<file path="config.mk">
export PLATFORM = asap7
export DESIGN_NAME = match_controller
export DESIGN_NICKNAME = d
export VERILOG_FILES = /design/src/rtl/match_controller.sv
export SDC_FILE = /design/constraint.sdc
export NUM_CORES = 1
export LEC_CHECK = 0
export ABC_AREA = 1
export BUFFER_PORTS_ARGS = -buffer_cell BUFx2_ASAP7_75t_R
export CORE_MARGIN = 0.5
export CORE_UTILIZATION = 44
export CORNER = BC
export DETAILED_ROUTE_END_ITERATION = 12
export PLACE_DENSITY = 0.75
export SLEW_MARGIN = 20
export SYNTH_ARGS = -nofsm -noshare
export SYNTH_HDL_FRONTEND = slang
export SYNTH_SLANG_ARGS = --single-unit
</file>
<file path="constraint.sdc">
# times in ps, capacitances in fF
create_clock -name clk -period 220 [get_ports clk]
set_input_delay 44 -clock clk [delete_from_list [all_inputs] [get_ports clk]]
set_output_delay 44 -clock clk [all_outputs]
set_load 1 [all_outputs]
</file>
<file path="src/rtl/match_controller.sv">
// match_controller: Pong match sequencer.
// Owns the match FSM (IDLE, SERVE_WAIT, PLAY, POINT, PAUSED, GAME_OVER).
// It latches difficulty and wrap mode at match start, times the serve delay
// and the post-point pause, issues the serve pulse, and keeps score up to
// WIN_SCORE.
// Optional build macro: MATCH_SERVE_ALTERNATE_EN. When it is defined,
// serve_dir toggles after every scored point. Otherwise the next serve goes
// toward the player who lost the point.
// Handshake note: the block has no valid/ready pairs. Miss pulses are
// single-cycle strobes and are only acted on in PLAY. Buttons are levels,
// and each rising edge is one event.
// The FSM state is exposed on state_out for debug and display.
module match_controller #(
  parameter int SERVE_TICKS = 50_000_000,
  parameter int PAUSE_TICKS = 25_000_000,
  parameter int WIN_SCORE   = 7
) (
  input  logic       clk,
  input  logic       reset,
  input  logic       start_btn,
  input  logic       pause_btn,
  input  logic [1:0] diff_sel,
  input  logic       wrap_sel,
  input  logic       miss_left,
  input  logic       miss_right,
  output logic       game_on,
  output logic       serve,
  output logic       serve_dir,
  output logic [1:0] diff,
  output logic       wrapping,
  output logic [3:0] score_left,
  output logic [3:0] score_right,
  output logic [1:0] winner,
  output logic [2:0] state_out
);

  localparam int MAX_TICKS = (SERVE_TICKS > PAUSE_TICKS) ? SERVE_TICKS : PAUSE_TICKS;
  localparam int CNT_W     = (MAX_TICKS > 1) ? $clog2(MAX_TICKS) : 1;
  localparam logic [CNT_W-1:0] SERVE_LOAD = CNT_W'(SERVE_TICKS - 1);
  localparam logic [CNT_W-1:0] PAUSE_LOAD = CNT_W'(PAUSE_TICKS - 1);
  localparam logic [3:0]       WIN       = 4'(WIN_SCORE);

  typedef enum logic [2:0] {
    ST_IDLE       = 3'd0,
    ST_SERVE_WAIT = 3'd1,
    ST_PLAY       = 3'd2,
    ST_POINT      = 3'd3,
    ST_PAUSED     = 3'd4,
    ST_GAME_OVER  = 3'd5
  } state_t;

  state_t           state_q, state_d;
  logic [CNT_W-1:0] cnt_q, cnt_d;
  logic             start_q, pause_q;
  logic [1:0]       diff_q, diff_d;
  logic             wrap_q, wrap_d;
  logic [3:0]       score_l_q, score_l_d, score_r_q, score_r_d;
  logic [1:0]       winner_q, winner_d;
  logic             serve_q, serve_d;
  logic             game_on_q, game_on_d;
  logic             dir_q, dir_d;
  logic             start_rise, pause_rise;

  assign start_rise = start_btn & ~start_q;
  assign pause_rise = pause_btn & ~pause_q;

  // Scores stop at 15 rather than wrapping.
  function automatic logic [3:0] sat_inc(input logic [3:0] s);
    return (s == 4'hF) ? s : s + 4'd1;
  endfunction

  // State, counter, edge registers and all registered outputs.
  always_ff @(posedge clk) begin
    if (reset) begin
      state_q   <= ST_IDLE;
      cnt_q     <= '0;
      start_q   <= 1'b0;
      pause_q   <= 1'b0;
      diff_q    <= 2'b00;
      wrap_q    <= 1'b0;
      score_l_q <= 4'd0;
      score_r_q <= 4'd0;
      winner_q  <= 2'b00;
      serve_q   <= 1'b0;
      game_on_q <= 1'b0;
      dir_q     <= 1'b1;
    end else begin
      state_q   <= state_d;
      cnt_q     <= cnt_d;
      start_q   <= start_btn;
      pause_q   <= pause_btn;
      diff_q    <= diff_d;
      wrap_q    <= wrap_d;
      score_l_q <= score_l_d;
      score_r_q <= score_r_d;
      winner_q  <= winner_d;
      serve_q   <= serve_d;
      game_on_q <= game_on_d;
      dir_q     <= dir_d;
    end
  end

  // Next-state and next-output logic. Outputs are computed from the next
  // state, so each one is registered and lines up with state_out.
  always_comb begin
    state_d   = state_q;
    cnt_d     = cnt_q;
    diff_d    = diff_q;
    wrap_d    = wrap_q;
    score_l_d = score_l_q;
    score_r_d = score_r_q;
    winner_d  = winner_q;
    serve_d   = 1'b0;
    dir_d     = dir_q;
    case (state_q)
      ST_IDLE, ST_GAME_OVER: begin
        if (start_rise) begin
          diff_d    = diff_sel;
          wrap_d    = wrap_sel;
          score_l_d = 4'd0;
          score_r_d = 4'd0;
          winner_d  = 2'b00;
          dir_d     = 1'b1;
          cnt_d     = SERVE_LOAD;
          state_d   = ST_SERVE_WAIT;
        end
      end
      ST_SERVE_WAIT: begin
        if (cnt_q == '0) begin
          state_d = ST_PLAY;
          serve_d = 1'b1;
        end else begin
          cnt_d = cnt_q - CNT_W'(1);
        end
      end
      ST_PLAY: begin
        if (miss_left && miss_right) begin
          // Both players missed in the same cycle: replay with no score
          // and no change of direction.
          cnt_d   = SERVE_LOAD;
          state_d = ST_SERVE_WAIT;
        end else if (miss_left) begin
          score_r_d = sat_inc(score_r_q);
`ifdef MATCH_SERVE_ALTERNATE_EN
          dir_d     = ~dir_q;
`else
          dir_d     = 1'b0;
`endif
          cnt_d     = PAUSE_LOAD;
          state_d   = ST_POINT;
        end else if (miss_right) begin
          score_l_d = sat_inc(score_l_q);
`ifdef MATCH_SERVE_ALTERNATE_EN
          dir_d     = ~dir_q;
`else
          dir_d     = 1'b1;
`endif
          cnt_d     = PAUSE_LOAD;
          state_d   = ST_POINT;
        end else if (pause_rise) begin
          state_d = ST_PAUSED;
        end
      end
      ST_POINT: begin
        // A winning score ends the match after a single POINT cycle.
        if (score_l_q == WIN) begin
          winner_d = 2'b01;
          state_d  = ST_GAME_OVER;
        end else if (score_r_q == WIN) begin
          winner_d = 2'b10;
          state_d  = ST_GAME_OVER;
        end else if (cnt_q == '0) begin
          cnt_d   = SERVE_LOAD;
          state_d = ST_SERVE_WAIT;
        end else begin
          cnt_d = cnt_q - CNT_W'(1);
        end
      end
      ST_PAUSED: begin
        if (pause_rise) state_d = ST_PLAY;
      end
      default: state_d = ST_IDLE;
    endcase
    game_on_d = (state_d == ST_PLAY);
  end

  assign game_on     = game_on_q;
  assign serve       = serve_q;
  assign serve_dir   = dir_q;
  assign diff        = diff_q;
  assign wrapping    = wrap_q;
  assign score_left  = score_l_q;
  assign score_right = score_r_q;
  assign winner      = winner_q;
  assign state_out   = state_q;

endmodule
</file>
## Word-level counts from Yosys, hierarchy flattened

Index checks and enable logic that the tools add are counted.

| operators by class | value |
|---|---|
| bitwise logic cells | 5 |
| mux-type cells | 40 |
| reductions and logical operators | 14 |
| add/subtract/negate cells | 3 |
| equal/unequal tests | 23 |

Operator list:

| kind | count |
|---|---|
| 26-bit two-way mux | 8 |
| 26-bit one-hot mux with 4 select lines | 1 |
| 4-bit two-way mux | 8 |
| 3-bit two-way mux | 10 |
| 26-bit logical NOT | 1 |
| 26-bit by 1-bit subtractor with 26-bit output (second input constant) | 1 |
| 2-bit inequality test (second input constant) | 10 |
| 4-bit one-hot mux with 2 select lines | 2 |
| 3-bit one-hot mux with 5 select lines | 1 |
| 6-bit AND reduction | 2 |
| 3-bit by 2-bit equality test with 1-bit output (second input constant) | 3 |
| 4-bit by 1-bit adder with 4-bit output (second input constant) | 2 |
| 4-bit by 3-bit equality test with 1-bit output (second input constant) | 2 |
| 4-bit equality test (second input constant) | 2 |
| 3-bit equality test (second input constant) | 2 |
| 2-bit two-way mux | 3 |
| 3-bit inequality test (second input constant) | 2 |
| 1-bit two-way mux | 5 |
| 5-bit AND reduction | 1 |
| 4-bit inequality test (second input constant) | 1 |
| 2-bit one-hot mux with 2 select lines | 1 |
| 4-bit AND reduction | 1 |
| 2-bit nonzero test | 2 |
| 4-bit nonzero test | 1 |
| 9 further kinds | 13 |

| word-level totals | value |
|---|---|
| output and inout port bits | 19 |
| bits in registers | 47 |
| bits of input ports | 9 |

## Depth between registers and ports, before layout

Gate-level depths: netlist (run 1).

| logic depth | value |
|---|---|
| word-level depth | 8 |
| mapped depth | 11 |
| gate-level depth less buffers | 10 |

## Least setup slack after synthesis (run 1)

Ideal clock, no wire load.

| timing path | value |
|---|---|
| path kind | reg2reg |
| start point | register cnt_q[0] |
| end point | register cnt_q[18] |
| path buffers | 1 |
| arrival | 221.0 ps |
| required time | 204.6 ps |
| setup slack | -16.4 ps |
| cell stages (with the launch flop) | 11 |
| clock period less this slack | 236.4 ps |
| cells stage by stage | DFFHQNx1 -> NAND2x2 -> NOR2x2 -> NAND2x2 -> NOR2x2 -> NAND2x1 -> OAI21x1 -> BUFx4f -> AOI21x1 -> NOR2x1 -> NOR2x1 |

| on the way | value |
|---|---|
| longest elaborated chain between the ends | 5 |
| elaborated cells on any way between the ends | 9 |
| those cells by class | add/sub: 1; eq/ne: 1; mux: 5; reduce/logical: 2 |

Ends and longest elaborated chain:

| element | RTL line | text |
|---|---|---|
| start, declared | 53 | `logic [CNT_W-1:0] cnt_q, cnt_d;` |
| start signal, assigned | 89 | `cnt_q <= cnt_d;` |
| 26-bit by 1-bit subtractor with 26-bit output or 26-bit logical NOT (tied branches) | n/a |  |
| 26-bit two-way mux | 172 | `end else if (cnt_q == '0) begin` |
| 26-bit two-way mux | 169 | `end else if (score_r_q == WIN) begin` |
| 26-bit two-way mux | 166 | `if (score_l_q == WIN) begin` |
| 26-bit one-hot mux with 4 select lines | 115 | `case (state_q)` |

Several ways; a longest one is shown, not always the timed one. The select of a mux whose other input is x is not followed.
A chain may end at the register's enable or synchronous reset.

## Worst setup path in the final report (run 1)

| timing path | value |
|---|---|
| start point | register cnt_q[17] |
| end point | register cnt_q[8] |

| on the way | value |
|---|---|
| longest elaborated chain between the ends | 5 |
| elaborated cells on any way between the ends | 7 |
| those cells by class | eq/ne: 1; mux: 4; reduce/logical: 2 |

Ends and longest elaborated chain:

| element | RTL line |
|---|---|
| 26-bit logical NOT (*) | 129, 172 |
| 26-bit two-way mux | 172 |
| 26-bit two-way mux | 169 |
| 26-bit two-way mux | 166 |
| 26-bit one-hot mux with 4 select lines | 115 |

Every way passes the cells marked *; elsewhere a longest branch is shown, timed or not. The select of a mux whose other input is x is not followed.

==> results of run 1 <==
routing by layer:
layer	track usage, %	vias up
M2	19.3	1841
M4	1.87	20
M7	0	-
M1	-	1410
M3	18.5	126
M6	0	0
M5	1.79	0
kinds of logic after synthesis:
| kind of cell | count (synthesis) | synth area share, % |
|---|---|---|
| xor+xnor | 9 | 3.06 |
| simple gates | 153 | 32.3 |
| buf+inv | 69 | 8.38 |
| flops | 47 | 29.1 |
| compound gates | 119 | 27.2 |
sequential cells by signal (all words and copies together) (netlist names):
| signal | count |
|---|---|
| serve | 1 |
| game_on | 1 |
| score_left | 4 |
| state_out | 3 |
| start_q | 1 |
| diff | 2 |
| winner | 2 |
| wrapping | 1 |
| pause_q | 1 |
| cnt_q | 26 |
| serve_dir | 1 |
| score_right | 4 |
power groups by stage:
stage | registers, mW | logic, mW | clock network (mW)
3_5_place_dp | 0.382 | 0.287 | 0
6_report | 0.369 | 0.295 | 0.177
2_1_floorplan | 0.383 | 0.237 | 0
3_3_place_gp | 0.381 | 0.284 | 0
4_1_cts | 0.370 | 0.288 | 0.179
5_1_grt | 0.371 | 0.309 | 0.187
cell usage after synthesis (all sizes together), types with 2 or more instances:
master	instances	area share [%]
NAND2	59	11
INV	54	5.3
NOR2	49	9.6
DFFHQN	47	29
AOI21	38	9.4
AO21	36	6.7
OAI21	27	6.7
BUF	15	3.1
AND2	12	2.2
OA21	11	2.4
AND3	10	1.9
NAND3	10	3.7
XOR2	7	2.4
NOR3	4	1.6
OR4	4	0.87
OA211	3	0.74
OR2	2	0.37
XNOR2	2	0.68
worst max-delay path, delay by kind of cell, from the launching register on:
kind                   cells  cell delay [ps]
and+or+nand+nor            6               91
DFF                        1               47
AOI/OAI and AO/OA          3               35
buffers and inverters      1               22
final timing paths:
path                     to  slack (ps)  cells past startpoint
hold / removal      start_q          13                      2
hold reg to reg   winner[1]          38                      1
setup / recovery   cnt_q[8]           7                     10
setup reg to reg   cnt_q[8]           7                     10
final cells by class:
cell class / instances / area share, %
repair buffers: 72 / 11.2
multi-input cells: 281 / 54.0
well taps: 76 / 4.03
inverters: 54 / 4.51
clock buffers: 7 / 1.30
flip-flops and latches: 47 / 25.0
what timing repair did:
action / CTS / global route
setup buffers: 0 / 9
gates resized for setup: 0 / 4
hold endpoints to repair: 0 / 0
setup endpoints to repair: 0 / 23
==> flow_summary.ini, run 1 <==
[layout]
areaGrowthSynthToFinish_pct = 16.6
ff_latch_area_um2 = 13.7
diodes = 0
nNetsFinal = 470
final-instance-count-excl-fill = 537
layout_common_cells = NAND2x1, INVx1, NOR2x1, DFFHQNx1, BUFx3
nFillCells = 541
final_util_pct = 52.2
design_area_um2 = 55.0
drive_above_1_share_pct = 29.5
final_common_cell = NAND2x1
multi_input_area_um2 = 29.7

[global_routing]
grt_max_degree = 35
groute.usage.overall_pct = 8.61
overflow = 0
grt_pass1_wl_um = 1430
first_global_vias = 3329

[route]
routedWlPerCell_um = 1.55
drt_wl_total_um = 833
wl_m2_um = 333
top_layer_used = M5
viasPerCell = 6.33
route.m3.wl_um = 438
antenna_left = 0
wl_m4_um = 47
first_pass_iters = 4
route.detailed.drc = 0
drtIter0Drc = 20
vias = 3397

[run_status]
outcome = completed

[floorplanning]
core-area_um2 = 105
initial_utilization_pct = 44.8
fp.dieH_um = 11.4
rows = 38
io_pins = 28
die-width_um = 11.4
die_area_um2 = 129

[logic_synthesis]
avgSynthCellArea_um2 = 0.119
ys_seq_area_share_pct = 29.1
synthCells = 397
syn-cell-area_um2 = 47.1
ys_ff_latch = 47
async_flop_share_pct = 0
syn-num-nets = 406
yosysUniqueCellTypes = 35
yosysWarnings = 1
synthFlopType = DFFHQNx1

[placement]
placed_area_um2 = 53.3
preCtsSetupSlack_ps = 5.33
dp_hpwl_um = 640
port_buffers = 27
gp_congestion = 0.561
dp.cells = 521

[timing]
max_freq_ghz = 4.69
relSlewSlack_pct = 75.4
fin_skew_ps = 5.72
slew_violations = 0
worst-slew-pin-transition_ps = 78.6
hold_violations = 0
finalSetupViolations = 0
layout_setup_ws_ps = 6.76
finalCritPeriodShare_pct = 96.9
min_period_ps = 213
fin_tns_setup_ps = 0
holdWs_ps = 12.6

[power]
clkPwrFrac_pct = 21.0
leakagePower_nw = 34.9
seqPwrFrac_pct = 43.9
ir_drop_mv = 4.22
p_sw_share_pct = 35.4
powerDensity_nw_per_um2 = 15300
intPower_mw = 0.544
power_switching_mw = 0.298
comb_power_share_pct = 35.1
p_total_mw = 0.842

[worst_setup_path]
r2r-start = cnt_q[17]
cp_max_fo = 15
crit_top_cell = NAND2x1
startpoint = cnt_q[17]
crit_type = reg2reg
slowest_stage = DFFHQNx1
crit_chain = NAND2x1, NOR2x1, NAND2x1, NOR2x2, NAND2x2, OAI21x1, BUFx6f, AOI21x1, NAND2x1, AOI21x1
crit_arrival_ps = 243
critical-path-max-stage-delay_ps = 47
crit_required_ps = 250
worst_setup_path_start_kind = register
endpoint_kind = register

[clock_tree]
clock-sinks = 47
clock_latency_ps = 43
clk_path_buf_depth = 2
cts_buffers = 5
root_buffer = BUFx2
cts_tree = done
cts_hold_buf = 0
htreeDepth = 2
clkTransAtPathRegs_ps = 31

[worst_hold_path]
hold_class = in2reg
min-delay-start = start_btn

[flow_run]
maxCapViolCount = 0
(Power assumes the default switching activity.)
==> run 2, diff against run 1 <==
CORE_UTILIZATION = 50   (was 44)
GPL_ROUTABILITY_DRIVEN = 1   (was default)
PLACE_DENSITY = 0.79   (was 0.75)
clock period = 260 ps   (was 220 ps; I/O delays follow)
==> run 2 against run 1 <==
Against the previous run:
- fmax is 15% lower
- critical path depth unchanged
- flip-flop and latch count is the same
- combinational power is 24% lower
- die area down 11%
- worst setup slack gained 2.7 ps
- clock skew is 1.4 ps lower
- global-route usage grew 0.53 points
- sequential power down 14%
- via count down 4.9%
- critical endpoint is now cnt_q[7]
- largest cell class unchanged
==> flow_summary.ini, run 2 (synthesis gave the netlist of run 1 again) <==
[run_status]
outcome = completed

[placement]
port_buffers = 27
dp.cells = 494
dp_hpwl_um = 611
gp_congestion = 0.510

[timing]
finalCritPeriodShare_pct = 96.3
hold_violations = 0
min_period_ps = 251
worst-slew-pin-transition_ps = 116
rsz0062_at_grt = false
relSlewSlack_pct = 63.6
max_freq_ghz = 3.99
fin_skew_ps = 4.34
finalSetupViolations = 0
fin_tns_setup_ps = 0
slew_violations = 0
holdWs_ps = 18.9

[floorplanning]
io_pins = 28
die_area_um2 = 115
die-width_um = 10.7
fp.dieH_um = 10.7
core-area_um2 = 91.3
rows = 35
initial_utilization_pct = 51.6

[layout]
nNetsFinal = 440
regMostFlops = cnt_q
final_common_cell = NAND2x1
areaGrowthSynthToFinish_pct = 10.0
largest_reg_flops = 26
diodes = 0
drive_above_1_share_pct = 23.8
layout_common_cells = NAND2x1, INVx1, NOR2x1, DFFHQNx1, AOI21x1
final-instance-count-excl-fill = 502
nFillCells = 490

[global_routing]
first_global_vias = 3194
grt_max_degree = 35
grt_pass1_wl_um = 1350
groute.usage.overall_pct = 9.14
overflow = 0

[worst_setup_path]
endpoint_kind = register
crit_required_ps = 290
critical-path-max-stage-delay_ps = 52
slowest_stage = DFFHQNx1
worst_setup_path_start_kind = register
crit_type = reg2reg
crit_family = simple AND/OR/NAND/NOR gates
crit_chain = NAND2x1, NOR2x1, NAND2x2, NOR2x2, NAND2x1, OAI21x1, BUFx6f, AOI21x1, NAND2x1, AOI21x1
worst-path-buf-inv = 1
crit_arrival_ps = 281
crit_top_cell = NAND2x1
cp_max_fo = 13

[route]
first_pass_iters = 3
viasPerCell = 6.43
routedWlPerCell_um = 1.56
wl_m2_um = 315
drtIter0Drc = 19
vias = 3230
wl_m4_um = 50
antenna_left = 0
route.detailed.drc = 0
route.m3.wl_um = 400
drt_wl_total_um = 781

[clock_tree]
cts_setup_buffers = 0
clock_latency_ps = 43
clk_path_buf_depth = 2
root_buffer = BUFx2
htreeDepth = 2
cts_buffers = 5
cts_tree = done
clock-sinks = 47
clkTransAtPathRegs_ps = 33

[power]
leakagePower_nw = 31.2
ir_drop_mv = 3.93
powerDensity_nw_per_um2 = 13500

[flow_run]
maxCapViolCount = 0

[worst_hold_path]
hold_class = in2reg
## run 2: worst paths after layout
check	start	to	slack, ps	depth (start not counted)
worst max-delay path	cnt_q[4]	cnt_q[7]	9	10
worst min register to register	winner[1]	winner[1]	38	1
worst min-delay path	start_btn	start_q	19	2
worst max register to register	cnt_q[4]	cnt_q[7]	9	10
## run 2: cell type report
| type | instances | area, um^2 | area share (%) |
|---|---|---|---|
| timing repair buffer | 42 | 3.34 | 6.44 |
| inverter | 54 | 2.48 | 4.78 |
| clock buffer | 7 | 0.714 | 1.38 |
| clock inverter | 1 | 0.0729 | 0.141 |
| sequential | 47 | 13.7 | 26.5 |
| tap | 70 | 2.04 | 3.94 |
| multi-input combinational | 281 | 29.5 | 56.8 |
## run 2: report_power, final
group	switching, mW	internal, mW	leakage, nW	total, mW
clock	0.0934	0.0640	0.582	0.157
sequential	0.0201	0.296	7.66	0.316
combinational	0.137	0.0877	23.0	0.224
total	0.250	0.448	31.2	0.698
## run 2: metrics by stage
step	power [mW]	setup slack, ps	utilization, %	instance area (um^2)
after floorplan	0.524	23.6	-	47.1
after global placement	0.548	20.9	55.9	51.0
after detailed placement	0.550	15.1	55.9	51.0
after CTS	0.698	11.0	56.7	51.8
after global routing	0.717	3.51	56.8	51.9
final	0.698	9.49	56.8	51.9
## run 2: per-layer routing
metal	global-route usage [%]	vias to the layer above	share of wire, %
M7	0	-	0
M5	1.80	0	1.9
M6	0	0	0
M1	-	1352	-
M4	2.13	17	6.4
M2	21.0	1731	40
M3	19.2	130	51
## run 2: timing repair
action / 4_1_cts / 5_1_grt
hold buffers: 0 / 0
setup endpoints to repair: 0 / 5
resized for setup: 0 / 2
